## src/rtl/i2s_frame_ctrl.sv

```systemverilog
`default_nettype none
// ---------------------------------------------------------------------------
// i2s_frame_ctrl : I2S bck/lrck generation and 64-bit stereo frame sequencing
// Rev 1.0
// ---------------------------------------------------------------------------
module i2s_frame_ctrl #(
  parameter int MCK_PER_BCK = 4,
  parameter int SAMPLE_BITS = 24
) (
  input  logic                   mck,
  input  logic                   reset_n,
  input  logic                   en,
  input  logic                   sdin,
  output logic                   bck,
  output logic                   lrck,
  output logic                   sdout,
  output logic [SAMPLE_BITS-1:0] rx_left,
  output logic [SAMPLE_BITS-1:0] rx_right,
  output logic                   rx_valid,
  input  logic                   rx_ready,
  output logic                   rx_overrun,
  input  logic [SAMPLE_BITS-1:0] tx_left,
  input  logic [SAMPLE_BITS-1:0] tx_right,
  input  logic                   tx_valid,
  output logic                   tx_ready,
  output logic                   tx_underrun
);

  localparam int            CW          = $clog2(MCK_PER_BCK);
  localparam logic [CW-1:0] CNT_LAST    = CW'(MCK_PER_BCK - 1);
  localparam logic [CW-1:0] CNT_HALF    = CW'(MCK_PER_BCK / 2);
  localparam logic [CW-1:0] CNT_RISE    = CW'(MCK_PER_BCK / 2 - 1);
  localparam logic [4:0]    SLOT_LAST   = 5'(SAMPLE_BITS);
  localparam logic [5:0]    RX_DONE_BIT = 6'(32 + SAMPLE_BITS);

  logic [CW-1:0]          mck_cnt, mck_cnt_nxt;
  logic [5:0]             bit_cnt, bit_cnt_nxt;
  logic                   rise_evt, fall_evt, frame_start;
  logic [4:0]             slot_cur, slot_nxt, tx_idx;
  logic                   rx_bit_en, tx_bit;
  logic [31:0]            tx_word;

  logic [SAMPLE_BITS-1:0] rx_sh_l, rx_sh_r;
  logic                   cap_done;
  logic [SAMPLE_BITS-1:0] hold_l, hold_r;
  logic                   hold_full;
  logic [SAMPLE_BITS-1:0] tx_sh_l, tx_sh_r;

  always_comb begin
    rise_evt    = en && (mck_cnt == CNT_RISE);
    fall_evt    = en && (mck_cnt == CNT_LAST);
    frame_start = fall_evt && (bit_cnt == 6'd63);
    mck_cnt_nxt = '0;
    bit_cnt_nxt = '0;
    if (en) begin
      mck_cnt_nxt = fall_evt ? '0 : mck_cnt + CW'(1);
      bit_cnt_nxt = fall_evt ? bit_cnt + 6'd1 : bit_cnt;
    end
  end

  // Data occupies slot bits 1..SAMPLE_BITS; bit 0 is the I2S delay bit.
  always_comb begin
    slot_cur  = bit_cnt[4:0];
    slot_nxt  = bit_cnt_nxt[4:0];
    rx_bit_en = (slot_cur != 5'd0) && (slot_cur <= SLOT_LAST);
    tx_word   = 32'(bit_cnt_nxt[5] ? tx_sh_r : tx_sh_l);
    tx_idx    = SLOT_LAST - slot_nxt;
    tx_bit    = 1'b0;
    if ((slot_nxt != 5'd0) && (slot_nxt <= SLOT_LAST)) begin
      tx_bit = tx_word[tx_idx];
    end
  end

  always_ff @(posedge mck or negedge reset_n) begin
    if (!reset_n) begin
      mck_cnt <= '0;
      bit_cnt <= '0;
      bck     <= 1'b0;
      lrck    <= 1'b0;
      sdout   <= 1'b0;
    end else begin
      mck_cnt <= mck_cnt_nxt;
      bit_cnt <= bit_cnt_nxt;
      bck     <= en && (mck_cnt_nxt >= CNT_HALF);
      lrck    <= bit_cnt_nxt[5];
      if (!en) begin
        sdout <= 1'b0;
      end else if (fall_evt) begin
        sdout <= tx_bit;
      end
    end
  end

  always_ff @(posedge mck or negedge reset_n) begin
    if (!reset_n) begin
      rx_sh_l  <= '0;
      rx_sh_r  <= '0;
      cap_done <= 1'b0;
    end else begin
      cap_done <= rise_evt && (bit_cnt == RX_DONE_BIT);
      if (!en) begin
        rx_sh_l <= '0;
        rx_sh_r <= '0;
      end else if (rise_evt && rx_bit_en) begin
        if (bit_cnt[5]) begin
          rx_sh_r <= {rx_sh_r[SAMPLE_BITS-2:0], sdin};
        end else begin
          rx_sh_l <= {rx_sh_l[SAMPLE_BITS-2:0], sdin};
        end
      end
    end
  end

  // A completed frame always overwrites; an unconsumed one is flagged.
  always_ff @(posedge mck or negedge reset_n) begin
    if (!reset_n) begin
      rx_left    <= '0;
      rx_right   <= '0;
      rx_valid   <= 1'b0;
      rx_overrun <= 1'b0;
    end else begin
      rx_overrun <= cap_done && rx_valid && !rx_ready;
      if (cap_done) begin
        rx_left  <= rx_sh_l;
        rx_right <= rx_sh_r;
        rx_valid <= 1'b1;
      end else if (rx_ready) begin
        rx_valid <= 1'b0;
      end
    end
  end

  // A load coinciding with frame start lands in the holding register only.
  always_ff @(posedge mck or negedge reset_n) begin
    if (!reset_n) begin
      hold_l      <= '0;
      hold_r      <= '0;
      hold_full   <= 1'b0;
      tx_sh_l     <= '0;
      tx_sh_r     <= '0;
      tx_underrun <= 1'b0;
    end else begin
      tx_underrun <= frame_start && !hold_full;
      if (tx_valid && !hold_full) begin
        hold_l    <= tx_left;
        hold_r    <= tx_right;
        hold_full <= 1'b1;
      end else if (frame_start) begin
        hold_full <= 1'b0;
      end
      if (!en) begin
        tx_sh_l <= '0;
        tx_sh_r <= '0;
      end else if (frame_start) begin
        tx_sh_l <= hold_full ? hold_l : '0;
        tx_sh_r <= hold_full ? hold_r : '0;
      end
    end
  end

  assign tx_ready = !hold_full;

endmodule
`default_nettype wire

```

## config.mk

```make
export PLATFORM = ihp-sg13g2
export DESIGN_NAME = i2s_frame_ctrl
export DESIGN_NICKNAME = d
export VERILOG_FILES = /design/src/rtl/i2s_frame_ctrl.sv
export SDC_FILE = /design/constraint.sdc
export NUM_CORES = 1
export LEC_CHECK = 0
export BUFFER_PORTS_ARGS = -buffer_cell sg13g2_buf_2
export CAP_MARGIN = 0
export CELL_PAD_IN_SITES_DETAIL_PLACEMENT = 2
export CELL_PAD_IN_SITES_GLOBAL_PLACEMENT = 2
export CORE_MARGIN = 25
export CORE_UTILIZATION = 40
export CTS_BUF_LIST = sg13g2_buf_4
export CTS_CLUSTER_DIAMETER = 80
export DETAILED_ROUTE_END_ITERATION = 6
export MAX_ROUTING_LAYER = Metal4
export PLACE_DENSITY = 0.86
export SLEW_MARGIN = 15
export SYNTH_ARGS = -nofsm -noshare
export SYNTH_HDL_FRONTEND = slang
export SYNTH_SLANG_ARGS = --single-unit
```

## constraint.sdc

```tcl
create_clock -name mck -period 1.88 [get_ports mck]
set_input_delay 0.376 -clock mck [delete_from_list [all_inputs] [get_ports mck]]
set_output_delay 0.376 -clock mck [all_outputs]
set_load 0.01 [all_outputs]
```

## ihp-sg13g2_excerpts/config.mk

```make
# From ihp-sg13g2/config.mk (excerpt)
# A value set with ?= is a default, which the design's own settings replace.
export DONT_USE_CELLS += \
sg13g2_lgcp_1 \
sg13g2_sighold \
sg13g2_slgcp_1 \
sg13g2_dfrbp_2
export IO_PLACER_V ?= Metal2
export IO_PLACER_H ?= Metal3
export MIN_ROUTING_LAYER    ?= Metal2
export MAX_ROUTING_LAYER    ?= Metal5
```

## ihp-sg13g2_excerpts/tech.lef

```lef
# From ihp-sg13g2/lef/sg13g2_tech.lef (excerpt)
LAYER Metal2
  TYPE ROUTING ;
  DIRECTION VERTICAL ;
  PITCH 0.48 ;
  WIDTH 0.20 ;
END Metal2
LAYER Metal3
  TYPE ROUTING ;
  DIRECTION HORIZONTAL ;
  PITCH 0.42 ;
  WIDTH 0.20 ;
END Metal3
LAYER Metal4
  TYPE ROUTING ;
  DIRECTION VERTICAL ;
  PITCH 0.48 ;
  WIDTH 0.20 ;
END Metal4
LAYER Metal5
  TYPE ROUTING ;
  DIRECTION HORIZONTAL ;
  PITCH 0.42 ;
  WIDTH 0.20 ;
END Metal5
# From ihp-sg13g2/lef/sg13g2_stdcell.lef (excerpt)
SITE CoreSite
  CLASS CORE ;
  SIZE 0.48 BY 3.78 ;
END CoreSite
```

## ihp-sg13g2_excerpts/setRC.tcl

```tcl
# From ihp-sg13g2/setRC.tcl (excerpt)
# Resistance in kohm and capacitance in pF, per um of wire. Final timing uses extracted values instead.
set_layer_rc -layer Metal2 -resistance 2.53519E-03 -capacitance 1.69121E-04
set_layer_rc -layer Metal3 -resistance 1.54329E-03 -capacitance 1.82832E-04
set_layer_rc -layer Metal4 -resistance 6.31424E-04 -capacitance 1.66454E-04
set_layer_rc -layer Metal5 -resistance 6.84051E-04 -capacitance 8.57431E-05
set_wire_rc -signal -resistance 2.07259E-03 -capacitance 1.73072E-04
set_wire_rc -clock -resistance 2.48603E-03 -capacitance 1.44812E-04
```

## ihp-sg13g2_excerpts/cells.lib

```liberty
/* Excerpt of the cell library that the flow read, with its values unchanged. It holds, for a
   selection of cell families, the type with the most total area after synthesis of run 1. It also
   covers part of the worst setup path after synthesis of run 1. Delay tables are given for some
   arcs of that path, cut to the rows and columns near its slews and loads. Where several tables fit
   an arc's edges, the slowest sets its delay; tables that set no delay on this path are left out.
   Other cells, attributes and tables are omitted. */
/* ihp-sg13g2/lib/sg13g2_stdcell_typ_1p20V_25C.lib */
library (sg13g2_stdcell_typ_1p20V_25C) {
  delay_model : table_lookup;
  capacitive_load_unit (1,pf);
  leakage_power_unit : "1pW";
  time_unit : "1ns";
  voltage_unit : "1V";
  nom_temperature : 25;
  nom_voltage : 1.2;
  operating_conditions (sg13g2_stdcell_typ_1p20V_25C) {
    process : 1;
    temperature : 25;
    voltage : 1.2;
  }
  lu_table_template (TIMING_DELAY_7x7ds1) {
    variable_1 : input_net_transition;
    variable_2 : total_output_net_capacitance;
  }
  cell (sg13g2_a22oi_1) {
    area : 10.8486;
    cell_leakage_power : 138.865;
    pin (Y) {
      direction : "output";
      function : "!((A1*A2)+(B1*B2))";
      timing () {
        related_pin : "B2";
        timing_sense : negative_unate;
        timing_type : combinational;
        when : "(A1 * !A2)";
        cell_rise (TIMING_DELAY_7x7ds1) {
          index_1 ("0.0186, 0.0966");
          index_2 ("0.001, 0.0234");
          values ( \
            "0.0488768, 0.181292", \
            "0.0767183, 0.216653" \
          );
        }
      }
    }
    pin (A1) {
      direction : "input";
      capacitance : 0.00310361;
    }
    pin (A2) {
      direction : "input";
      capacitance : 0.00309569;
    }
    pin (B1) {
      direction : "input";
      capacitance : 0.00303787;
    }
    pin (B2) {
      direction : "input";
      capacitance : 0.00301539;
    }
  }
  cell (sg13g2_buf_16) {
    area : 45.36;
    pin (X) {
      direction : "output";
      function : "A";
      timing () {
        related_pin : "A";
        timing_sense : positive_unate;
        timing_type : combinational;
        cell_rise (TIMING_DELAY_7x7ds1) {
          index_1 ("0.0186, 0.0966");
          index_2 ("0.001, 0.3744");
          values ( \
            "0.0559696, 0.129942", \
            "0.09361, 0.168776" \
          );
        }
      }
    }
    pin (A) {
      direction : "input";
      capacitance : 0.0170499;
    }
  }
  cell (sg13g2_dfrbpq_1) {
    area : 48.9888;
    cell_leakage_power : 510.516;
    pin (Q) {
      direction : "output";
      function : "IQ";
      timing () {
        related_pin : "CLK";
        timing_sense : non_unate;
        timing_type : rising_edge;
        cell_rise (TIMING_DELAY_7x7ds1) {
          index_1 ("0.0186, 0.0966, 0.174");
          index_2 ("0.001, 0.0234, 0.039");
          values ( \
            "0.156312, 0.221556, 0.264872", \
            "0.193883, 0.259702, 0.303134", \
            "0.219552, 0.28525, 0.328671" \
          );
        }
      }
    }
    pin (CLK) {
      direction : "input";
      capacitance : 0.00276968;
    }
    pin (D) {
      direction : "input";
      capacitance : 0.00141962;
    }
    pin (RESET_B) {
      direction : "input";
      capacitance : 0.00508666;
    }
    ff (IQ,IQN) {
      clear : "RESET_B'";
      clocked_on : "CLK";
      next_state : "D";
    }
  }
  cell (sg13g2_inv_1) {
    area : 5.4432;
    cell_leakage_power : 63.0032;
    pin (Y) {
      direction : "output";
      function : "!(A)";
    }
    pin (A) {
      direction : "input";
      capacitance : 0.00286745;
    }
  }
  cell (sg13g2_inv_4) {
    area : 10.8864;
    pin (Y) {
      direction : "output";
      function : "!(A)";
      timing () {
        related_pin : "A";
        timing_sense : negative_unate;
        timing_type : combinational;
        cell_rise (TIMING_DELAY_7x7ds1) {
          index_1 ("0.0186, 0.0966");
          index_2 ("0.001, 0.0936");
          values ( \
            "0.01671, 0.0844096", \
            "0.031066, 0.126824" \
          );
        }
      }
    }
    pin (A) {
      direction : "input";
      capacitance : 0.0112211;
    }
  }
  cell (sg13g2_mux2_1) {
    area : 18.144;
    cell_leakage_power : 246.339;
    pin (X) {
      direction : "output";
      function : "(!S*A0)+(S*A1)";
    }
    pin (A0) {
      direction : "input";
      capacitance : 0.00278055;
    }
    pin (A1) {
      direction : "input";
      capacitance : 0.00288461;
    }
    pin (S) {
      direction : "input";
      capacitance : 0.00505031;
    }
  }
  cell (sg13g2_mux2_2) {
    area : 19.9584;
    pin (X) {
      direction : "output";
      function : "(!S*A0)+(S*A1)";
      timing () {
        related_pin : "S";
        timing_sense : negative_unate;
        timing_type : combinational;
        when : "(A0 * !A1)";
        cell_fall (TIMING_DELAY_7x7ds1) {
          index_1 ("0.0186, 0.0966, 0.174");
          index_2 ("0.001, 0.0468");
          values ( \
            "0.15996, 0.238554", \
            "0.193317, 0.272163", \
            "0.214624, 0.293276" \
          );
        }
      }
    }
    pin (A0) {
      direction : "input";
      capacitance : 0.00277208;
    }
    pin (A1) {
      direction : "input";
      capacitance : 0.00287527;
    }
    pin (S) {
      direction : "input";
      capacitance : 0.00504218;
    }
  }
  cell (sg13g2_nand4_1) {
    area : 10.8864;
    pin (Y) {
      direction : "output";
      function : "!(A*B*C*D)";
      timing () {
        related_pin : "C";
        timing_sense : negative_unate;
        timing_type : combinational;
        cell_fall (TIMING_DELAY_7x7ds1) {
          index_1 ("0.0186, 0.0966");
          index_2 ("0.001, 0.0234");
          values ( \
            "0.0791897, 0.257114", \
            "0.10484, 0.287102" \
          );
        }
      }
    }
    pin (A) {
      direction : "input";
      capacitance : 0.00287103;
    }
    pin (B) {
      direction : "input";
      capacitance : 0.00301034;
    }
    pin (C) {
      direction : "input";
      capacitance : 0.00302907;
    }
    pin (D) {
      direction : "input";
      capacitance : 0.00299934;
    }
  }
  cell (sg13g2_nor2_2) {
    area : 10.8864;
    pin (Y) {
      direction : "output";
      function : "!(A+B)";
      timing () {
        related_pin : "A";
        timing_sense : negative_unate;
        timing_type : combinational;
        cell_rise (TIMING_DELAY_7x7ds1) {
          index_1 ("0.0966, 0.174, 0.3294");
          index_2 ("0.001, 0.0234");
          values ( \
            "0.0627281, 0.136898", \
            "0.0745904, 0.16073", \
            "0.0886413, 0.198483" \
          );
        }
      }
    }
    pin (A) {
      direction : "input";
      capacitance : 0.00580332;
    }
    pin (B) {
      direction : "input";
      capacitance : 0.00560432;
    }
  }
  cell (sg13g2_o21ai_1) {
    area : 9.072;
    cell_leakage_power : 126.64;
    pin (Y) {
      direction : "output";
      function : "!((A1+A2)*B1)";
    }
    pin (A1) {
      direction : "input";
      capacitance : 0.00337155;
    }
    pin (A2) {
      direction : "input";
      capacitance : 0.0033406;
    }
    pin (B1) {
      direction : "input";
      capacitance : 0.00320963;
    }
  }
}
```

# After elaboration in Yosys (flattened, before gate mapping)
# Index checks and enable logic that the tools add are counted.
[op_classes]
muxes = 26
n_reduce_logical = 20
order_cmp = 4
addsub = 3
eq_ne = 9
[ops]
columns = ["cell", "count"]
rows = [
  ["$mux W24", 13],
  ["$eq A6 B6 Y1 const B", 2],
  ["$logic_and A1 B1 Y1", 12],
  ["$mux W6", 2],
  ["$le A5 B5 Y1 const B", 2],
  ["$reduce_bool A5 Y1", 2],
  ["$mux W1", 8],
  ["$ne A2 B1 Y1 const B", 4],
  ["$add A6 B1 Y6 const B", 1],
  ["$lt A5 B6 Y1 const B", 1],
  ["$bmux W1 S5", 1],
  ["$sub A5 B5 Y5 const A", 1],
  ["$mux W2", 2],
  ["$reduce_and A2 Y1", 2],
  ["$reduce_bool A2 Y1", 2],
  ["$add A2 B1 Y2 const B", 1],
  ["$eq A2 B1 Y1 const B", 1],
  ["$eq A2 B2 Y1 const B", 1],
  ["$ge A2 B2 Y1 const B", 1],
  ["$logic_not A1 Y1", 2],
  ["$ne A2 B2 Y1 const B", 1],
]
[totals]
word_cells = 80
ff_bits = 208
inputBits = 54
output_inout_bits = 55

# Longest topological paths before layout
# Gate-level depths: netlist of run 1.
[depth]
ltp_word = 10
mapped_depth = 11
ltp_nobuf = 9

# Worst setup path after synthesis of run 1
# Ideal clock, no wire load.
[synth_timing]
path_kind = "flip-flop to flip-flop"
start = "reg bit_cnt[0]"
end = "reg sdout"
arrival_time_ns = 1.425
stages_incl_launch_ff = 12
path_buffers = 2
setup_time_ns = 0.128
path_slack_ns = 0.326
t_required_ns = 1.752
synth_period_minus_slack_ns = 1.554
path_cell_list = "dfrbpq_1 -> buf_8 -> nand4_1 -> nor2_2 -> mux2_2 -> inv_4 -> buf_16 -> a21oi_1 -> a221oi_1 -> nand3b_1 -> nand4_1 -> a22oi_1"
[synth_via]
elab_chain_len = 9
word_cells_on_any_way = 13
classes_between = "add/sub (2); order compare (1); mux (8); reduce/logical (2)"
[synth_rtl]
columns = ["element", "line", "source"]
rows = [
  ["start, declared", "37", "logic [5:0] bit_cnt, bit_cnt_nxt;"],
  ["start signal, assigned", "83", "bit_cnt <= bit_cnt_nxt;"],
  ["$add A6 B1 Y6", "57", "bit_cnt_nxt = fall_evt ? bit_cnt + 6'd1 : bit_cnt;"],
  ["$mux W6", "57", ""],
  ["$mux W6", "55", "if (en) begin"],
  ["named net bit_cnt_nxt[5]", "37", ""],
  ["$mux W24", "66", "tx_word = 32'(bit_cnt_nxt[5] ? tx_sh_r : tx_sh_l);"],
  ["$bmux W1 S5", "70", "tx_bit = tx_word[tx_idx];"],
  ["$mux W1 (not written as such)", "70", ""],
  ["$mux W1", "69", "if ((slot_nxt != 5'd0) && (slot_nxt <= SLOT_LAST)) begin"],
  ["$mux W1", "88", "end else if (fall_evt) begin"],
  ["$mux W1", "86", "if (!en) begin"],
  ["end signal, assigned", "89", "sdout <= tx_bit;"],
  ["end, declared", "16", "output logic sdout,"],
]
# The timed path passes the listed nets, and every way through them passes these cells. The select of a mux whose other input is x is not followed.
# A chain may end at the register's enable or synchronous reset.

# Final worst setup path of run 1
[layout_timing]
start = "reg bit_cnt[1]"
end = "reg sdout"
[layout_via]
elab_chain_len = 9
word_cells_on_any_way = 13
classes_between = "add/sub (2); order compare (1); mux (8); reduce/logical (2)"
[layout_rtl]
columns = ["element", "line"]
rows = [
  ["$add A6 B1 Y6", "57"],
  ["$mux W6 *", "57"],
  ["$mux W6 *", "55"],
  ["$sub A5 B5 Y5 / $mux W24 (equally long branches)", "67, 66"],
  ["$bmux W1 S5", "70"],
  ["$mux W1 (not written as such)", "70"],
  ["$mux W1 *", "69"],
  ["$mux W1 *", "88"],
  ["$mux W1 *", "86"],
]
# Every way passes the cells marked *; elsewhere a longest branch is shown, timed or not. The select of a mux whose other input is x is not followed.

# The excerpt's cells in the synthesized netlist of run 1
[synth_cell_usage]
columns = ["cell_type", "count", "total_area_um2"]
rows = [
  ["dfrbpq_1", 206, 10091.7],
  ["mux2_1", 136, 2467.6],
  ["a22oi_1", 54, 585.8],
  ["o21ai_1", 34, 308.4],
  ["inv_1", 55, 299.4],
  ["nand4_1", 5, 54.4],
  ["buf_16", 1, 45.4],
  ["mux2_2", 1, 20.0],
  ["inv_4", 1, 10.9],
  ["nor2_2", 1, 10.9],
  ["other types (22)", 210, 1914.2],
  ["all cells", 704, 15808.6],
]

# Slew, load and delay along the worst setup path after synthesis of run 1
# Ideal clock, no wire load.
[synth_path_start]
path_kind = "flip-flop to flip-flop"
launch_clk_at_ns = 0.0000
[synth_path_arcs]
columns = ["cell_type", "arc", "edges", "input_slew_ns", "fanout", "load_cap_pF", "cell_delay_ns", "t_out_ns"]
rows = [
  ["dfrbpq_1", "CLK->Q", "rise->rise", 0.0000, 1, 0.0087, 0.1698, 0.1698],
  ["buf_8", "A->X", "rise->rise", 0.0467, 8, 0.0246, 0.0788, 0.2486],
  ["nand4_1", "C->Y", "rise->fall", 0.0270, 4, 0.0171, 0.2098, 0.4584],
  ["nor2_2", "A->Y", "fall->rise", 0.2240, 4, 0.0162, 0.1428, 0.6012],
  ["mux2_2", "S->X", "rise->fall", 0.1062, 3, 0.0168, 0.2231, 0.8244],
  ["inv_4", "A->Y", "fall->rise", 0.0573, 4, 0.0374, 0.0559, 0.8802],
  ["buf_16", "A->X", "rise->rise", 0.0512, 10, 0.0408, 0.0796, 0.9599],
  ["a21oi_1", "A2->Y", "rise->fall", 0.0256, 1, 0.0030, 0.0546, 1.0145],
  ["a221oi_1", "A2->Y", "fall->rise", 0.0412, 1, 0.0022, 0.1386, 1.1531],
  ["nand3b_1", "A_N->Y", "rise->rise", 0.0990, 1, 0.0031, 0.0952, 1.2483],
  ["nand4_1", "C->Y", "rise->fall", 0.0399, 1, 0.0030, 0.1018, 1.3501],
  ["a22oi_1", "B2->Y", "fall->rise", 0.0857, 1, 0.0014, 0.0754, 1.4255],
]
[synth_path_end]
arrival_time_ns = 1.4255
t_required_ns = 1.7519
path_slack_ns = 0.3264

==> results.toml, run 1 <==
[floorplan]
start_util_pct = 40.6
die_x_um = 249
placement_rows = 52
io_pins = 109
core_area_um2 = 39000
chipHeight_um = 249
fp.dieArea_um2 = 61900
n_tap_cell = 0

[pwr]
combinationalPowerShare_pct = 5.3
p_leak_nw = 1400
power_frac_clock_pct = 18.6
switching_share_pct = 15.0
internal_power_w = 0.00734
ir_drop_uv = 8870
power_switching_w = 0.00130
power.total_w = 0.00864
seq_power_share_pct = 76.1
power-per-cell-area_nw_per_um2 = 485

[global_route]
grt-busiest-layer = "Metal2"
grt_overflow_total = 0
antenna_violations_before_repair = 0
groute.layer.metal2.usage_pct = 16.7
first_global_vias = 6416
global_route.usage.metal4_pct = 0
grt_util_all_layers_pct = 9.06
grt_pass1_wl_um = 47600
global_route.usage.metal3_pct = 10.1
largest_net_degree_at_the_start_of_global_routing = 9

[cts]
clockBufferDepth = 3
hold_buffers = 0
clk_pin_slew_worst_paths_ns = 0.06
post-cts-setup-buffers = 0
tritoncts = "built"
numCtsBuffers = 32
cts.sinks = 206
cts-root-buf = "sg13g2_buf_4"
insertion_delay_ns = 0.37
htree_levels = 2

[worst_setup_path]
reg2reg_slack_ns = 0.15
reg2reg_to = "sdout$_DFFE_PN0P_"
cp.required_ns = 2.13
worst_ep_arrival_time_ns = 1.97
critical_path_class = "register to register"
crit_path_start_kind = "register"
critical_path.max_fanout = 5
timing.rr.start = "bit_cnt[1]$_DFF_PN0_"
worstRegToRegCells = 10
crit_path_end_kind = "register"

[cells_and_area]
syn_to_final_growth_pct = 12.6
antennaDiodeCount = 0
multi_input_comb_area_um2 = 4940
num-fill-cells = 2390
stdcell_count = 915
drive_above_1_share_pct = 18.0
fin_nets = 967
layout.area.seq_um2 = 10100
final_core_util_pct = 45.7

[yosys]
synth_area_per_cell_um2 = 22.5
mux_contribution_to_synthesized_area_pct = 16.0
synth_fp_nets = 758
synth_simple_gate_area_share_pct = 6.47
ys_ff_latch = 206
synthCells = 704
netlist-cell-type-count = 32
ys_warn_count = 1
synth_compound_gate_area_share_pct = 7.99
synth_area_um2 = 15800
ys_seq_area_share_pct = 63.8
post_synth_xor_area_fraction_pct = 0.735
synth_comb_area_leader = "multiplexers"

[placement]
dp_hpwl_um = 24300
dp.cells = 879
final_replace_weighted_congestion = 0.635
io_buffers = 108

[timing]
final_max_slew_viol_count = 0
grt_setup_unrepaired = "false"
final_period_minus_worst_setup_slack_ns = 1.73
final-hold-violation-count = 0
setup_viol_count_final = 0
fin_skew_ns = 0.0179
max_freq_ghz = 0.578
worstMarginPinSlew_ns = 0.377
fanout_violations = 0
timing.hold.ws_ns = 0.196
final_min_period_over_clock_period_pct = 92.0
final.setup.tns_ns = 0
relSlewSlack_pct = 85.0

[worst_hold_path]
holdPathStages = 2
hold_path_startpoint = "tx_left[9]"
whs_endpoint = "hold_l[9]$_DFFE_PN0P_"
worstHoldPathType = "input pin to register"

[routing]
post_drt_via_cell_ratio = 6.27
first_iter_violations = 152
post_dr_wirelength_cell_um = 33.9
detailroute.via_count = 5739
detail_route.first_pass.iterations = 4
finalWirelength_um = 31000
route.detailed.drc = 0
detail-route-antenna-nets = 0

[run_status]
run_status = "finished, final reports clean"

[run]
maxCapViolCount = 0
worst max-delay path, cell delays in order (launching register included):
cell and delay [ns]:
sg13g2_dfrbpq_1 0.25, sg13g2_nand4_1 0.17, sg13g2_buf_1 0.15, sg13g2_nor3_1 0.17, sg13g2_xnor2_1 0.13, sg13g2_buf_2 0.13
sg13g2_mux2_1 0.19, sg13g2_a22oi_1 0.11, sg13g2_nand4_1 0.16, sg13g2_nand3_1 0.07, sg13g2_a22oi_1 0.07
routing by layer:
layer / share of wire [%] / vias to the layer above / wire [µm]
Metal1: - / 3033 / -
Metal2: 57 / 2682 / 17600
Metal3: 43 / 24 / 13300
Metal4: 0.59 / 0 / 182
Metal5: 0 / - / 0
sequential cells by signal, summed over array words and instances (netlist names), 6 cells and up:
| name | cells |
|---|---|
| rx_sh_r | 24 |
| rx_left | 24 |
| bit_cnt | 6 |
| hold_r | 24 |
| tx_sh_r | 24 |
| rx_sh_l | 24 |
| hold_l | 24 |
| rx_right | 24 |
| tx_sh_l | 24 |
power by group through the flow:
stage / clock (W) / sequential, W / combinational, W
floorplan: 0 / 0.00659 / 0.000283
global placement: 0 / 0.00667 / 0.000439
detailed placement: 0 / 0.00668 / 0.000457
CTS: 0.00164 / 0.00659 / 0.000459
global route: 0.00179 / 0.00661 / 0.000498
finish: 0.00161 / 0.00658 / 0.000455
timing repair:
item                       CTS  global route
gates resized for setup      0             2
setup endpoints to repair    0             5
hold endpoints to repair     0             0
kinds of logic after synthesis:
| family | after synthesis |
|---|---|
| buf+inv | 107 |
| xor+xnor | 8 |
| mux | 138 |
| simple gates | 120 |
| compound gates | 125 |
| flops | 206 |
layout by cell type (no fill, tap or decap):
master | Yosys | layout
sg13g2_nand2b_1 | 3 | 3
sg13g2_xnor2_1 | 5 | 5
sg13g2_o21ai_1 | 34 | 34
sg13g2_inv_4 | 1 | 3
sg13g2_and2_1 | 32 | 32
sg13g2_and3_1 | 1 | 1
sg13g2_or3_1 | 1 | 1
sg13g2_buf_2 | 8 | 119
sg13g2_nor3_2 | 0 | 1
sg13g2_buf_4 | 1 | 34
sg13g2_mux4_1 | 1 | 1
sg13g2_or2_1 | 4 | 4
sg13g2_a21oi_1 | 30 | 30
sg13g2_nand3_1 | 8 | 8
sg13g2_mux2_2 | 1 | 1
sg13g2_nand2_1 | 40 | 40
sg13g2_nor3_1 | 6 | 5
sg13g2_nor2_2 | 1 | 1
sg13g2_buf_1 | 38 | 100
sg13g2_mux2_1 | 136 | 136
sg13g2_nor4_1 | 1 | 1
sg13g2_a21o_1 | 3 | 3
sg13g2_dfrbpq_1 | 206 | 206
sg13g2_nand3b_1 | 3 | 3
sg13g2_nand4_1 | 5 | 5
sg13g2_buf_8 | 3 | 6
sg13g2_xor2_1 | 3 | 3
sg13g2_a22oi_1 | 54 | 54
sg13g2_a221oi_1 | 4 | 4
sg13g2_nor2b_1 | 2 | 2
sg13g2_inv_1 | 55 | 56
sg13g2_nor2_1 | 13 | 13
metrics by stage:
stage / worst slack, ns / instance area (µm²)
2_1_floorplan: 0.326 / 15800
3_3_place_gp: 0.186 / 17300
3_5_place_dp: 0.132 / 17300
4_1_cts: 0.111 / 17800
5_1_grt: 0.0148 / 17800
6_report: 0.151 / 17800
layout make-up:
type                            count  area share, %
Inverter                           56           1.74
Timing Repair Buffer              226           11.0
Clock inverter                      3          0.153
Clock buffer                       33           2.69
Sequential cell                   206           56.7
Multi-Input combinational cell    391           27.7
worst max path at each step:
stage,from,slack (ns),end
3_5_place_dp,en,0.13,sdout$_DFFE_PN0P_
6_report,bit_cnt[1]$_DFF_PN0_,0.15,sdout$_DFFE_PN0P_
4_1_cts,bit_cnt[1]$_DFF_PN0_,0.11,sdout$_DFFE_PN0P_
2_1_floorplan,bit_cnt[0]$_DFF_PN0_,0.33,sdout$_DFFE_PN0P_
5_1_grt,bit_cnt[1]$_DFF_PN0_,0.01,sdout$_DFFE_PN0P_
3_3_place_gp,en,0.19,sdout$_DFFE_PN0P_
cells in the mapped netlist:
master / count / area (µm²)
sg13g2_dfrbpq_1: 206 / 10100
sg13g2_mux2_1: 136 / 2470
sg13g2_inv_1: 55 / 299
sg13g2_a22oi_1: 54 / 586
sg13g2_nand2_1: 40 / 290
sg13g2_buf_1: 38 / 276
sg13g2_o21ai_1: 34 / 308
sg13g2_and2_1: 32 / 290
sg13g2_a21oi_1: 30 / 272
sg13g2_nor2_1: 13 / 94.3
sg13g2_buf_2: 8 / 72.6
sg13g2_nand3_1: 8 / 72.6
sg13g2_nor3_1: 6 / 54.4
sg13g2_nand4_1: 5 / 54.4
sg13g2_xnor2_1: 5 / 72.6
sg13g2_a221oi_1: 4 / 58.1
sg13g2_or2_1: 4 / 36.3
sg13g2_a21o_1: 3 / 38.1
sg13g2_buf_8: 3 / 70.8
sg13g2_nand2b_1: 3 / 27.2
sg13g2_nand3b_1: 3 / 38.1
sg13g2_xor2_1: 3 / 43.5
sg13g2_nor2b_1: 2 / 18.1
sg13g2_and3_1: 1 / 12.7
sg13g2_buf_16: 1 / 45.4
sg13g2_buf_4: 1 / 14.5
sg13g2_inv_4: 1 / 10.9
sg13g2_mux2_2: 1 / 20.0
sg13g2_mux4_1: 1 / 38.1
sg13g2_nor2_2: 1 / 10.9
sg13g2_nor4_1: 1 / 10.9
sg13g2_or3_1: 1 / 12.7
No activity file was read; power rests on OpenSTA's default activity.
==> inputs of run 2 (changes only) <==
- CORE_ASPECT_RATIO: default -> 0.75
==> results.toml, run 2 (synthesis results as in run 1) <==
[routing]
detail-route-antenna-nets = 0
detailroute.via_count = 5641
first_iter_violations = 250
detail_route.first_pass.iterations = 4
post_drt_via_cell_ratio = 6.23
finalWirelength_um = 30600
route.detailed.drc = 0
post_dr_wirelength_cell_um = 33.9

[floorplan]
start_util_pct = 40.6
fp.dieArea_um2 = 62100
io_pins = 109
die_x_um = 280
placement_rows = 45
chipHeight_um = 222
core_area_um2 = 38900
n_tap_cell = 0

[cells_and_area]
layout_commonest_cell = "sg13g2_dfrbpq_1"
drive_above_1_share_pct = 17.9
fin_nets = 957
syn_to_final_growth_pct = 11.7
antennaDiodeCount = 0
finish.instance_area_um2 = 17700
mostFrequentLayoutCells = "sg13g2_dfrbpq_1, sg13g2_mux2_1, sg13g2_buf_2"

[placement]
dpl_cell_area_um2 = 17200
place_ws_ns = 0.154
final_replace_weighted_congestion = 0.639
dp_hpwl_um = 24100
io_buffers = 108

[global_route]
grt_util_all_layers_pct = 8.97
antenna_violations_before_repair = 0
grt_pass1_wl_um = 47600
grt_overflow_total = 0
largest_net_degree_at_the_start_of_global_routing = 9
first_global_vias = 6490

[cts]
insertion_delay_ns = 0.37
clk_pin_slew_worst_paths_ns = 0.06
cts_resized = 0
post-cts-setup-buffers = 0
numCtsBuffers = 31
cts.sinks = 206
htree_levels = 2
cts-root-buf = "sg13g2_buf_4"
clockBufferDepth = 3
tritoncts = "built"
hold_buffers = 0

[pwr]
p_leak_nw = 1410
power-per-cell-area_nw_per_um2 = 487
ir_drop_uv = 4490

[run_status]
run_status = "finished, final reports clean"

[worst_setup_path]
worst_ep_arrival_time_ns = 1.95
setup.worst_path.start = "bck$_DFF_PN0_"
crit_path_end_kind = "register"
crit_path_start_kind = "register"
worstRegToRegCells = 9
reg2reg_slack_ns = 0.17
reg2reg_to = "sdout$_DFFE_PN0P_"
critical_path.max_fanout = 6
timing.rr.start = "bck$_DFF_PN0_"
critical_path_class = "register to register"
cp.required_ns = 2.12

[timing]
setup_viol_count_final = 0
grt_setup_unrepaired = "false"
max_freq_ghz = 0.585
final-hold-violation-count = 0
fanout_violations = 0
fin_skew_ns = 0.0215
timing.final.ws_setup_ns = 0.170
final_period_minus_worst_setup_slack_ns = 1.71
final_max_slew_viol_count = 0
worstMarginPinSlew_ns = 0.303
relSlewSlack_pct = 87.9
final.setup.tns_ns = 0
final_min_period_over_clock_period_pct = 91.0

[worst_hold_path]
holdPathStages = 2
whs_endpoint = "hold_r[22]$_DFFE_PN0P_"
hold_path_startpoint = "tx_right[22]"
worstHoldPathType = "input pin to register"

[run]
maxCapViolCount = 0
run 2: cell types whose count changed in the layout (fill, tap and decap cells not counted), sizes merged:
cell,before,now
buf,259,250
inv,59,58
run 2: worst max-delay path by stage:
| stage | endpoint | slack [ns] | cells past startpoint |
|---|---|---|---|
| 2_1_floorplan | sdout$_DFFE_PN0P_ | 0.33 | 11 |
| 3_3_place_gp | sdout$_DFFE_PN0P_ | 0.19 | 9 |
| 3_5_place_dp | rx_sh_r[10]$_DFFE_PN0P_ | 0.15 | 8 |
| 4_1_cts | rx_sh_r[10]$_DFFE_PN0P_ | 0.12 | 8 |
| 5_1_grt | sdout$_DFFE_PN0P_ | 0.006 | 9 |
| 6_report | sdout$_DFFE_PN0P_ | 0.17 | 9 |
run 2: routing by layer:
| layer | routed length, µm | global-route usage, % | vias to the layer above |
|---|---|---|---|
| Metal4 | 164 | 0 | 0 |
| Metal5 | 0 | - | - |
| Metal2 | 16200 | 15.3 | 2620 |
| Metal1 | - | - | 2993 |
| Metal3 | 14300 | 11.1 | 28 |
run 2: where the power goes:
group	total (W)	internal (W)	switching [W]
registers	0.00658	0.00641	0.000174
logic	0.000448	0.000260	0.000188
clock network	0.00156	0.000651	0.000910
run 2: critical path, stage by stage, from the launching register on:
cell and delay, ns:
sg13g2_dfrbpq_1 0.26, sg13g2_nand4_1 0.19, sg13g2_buf_1 0.15, sg13g2_nor3_1 0.14
sg13g2_xnor2_1 0.27, sg13g2_mux2_1 0.23, sg13g2_a22oi_1 0.09, sg13g2_nand4_1 0.13
sg13g2_nand3_1 0.08, sg13g2_a22oi_1 0.06
run 2: layout make-up:
class	instances	area, µm²
Clock buffer	33	479
Fill cell	2382	21300
Inverter	56	310
Clock inverter	2	10.9
Timing Repair Buffer	217	1830
Sequential cell	206	10100
Multi-Input combinational cell	391	4940
run 2: through the flow:
stage	hold WS, ns	utilization (%)	cells	total power, W
floorplan	0.256	-	704	0.00687
CTS	0.184	45.3	905	0.00866
finish	0.200	45.3	905	0.00859
global route	0.156	45.3	905	0.00886
global placement	0.293	44.1	870	0.00711
detailed placement	0.302	44.1	870	0.00714
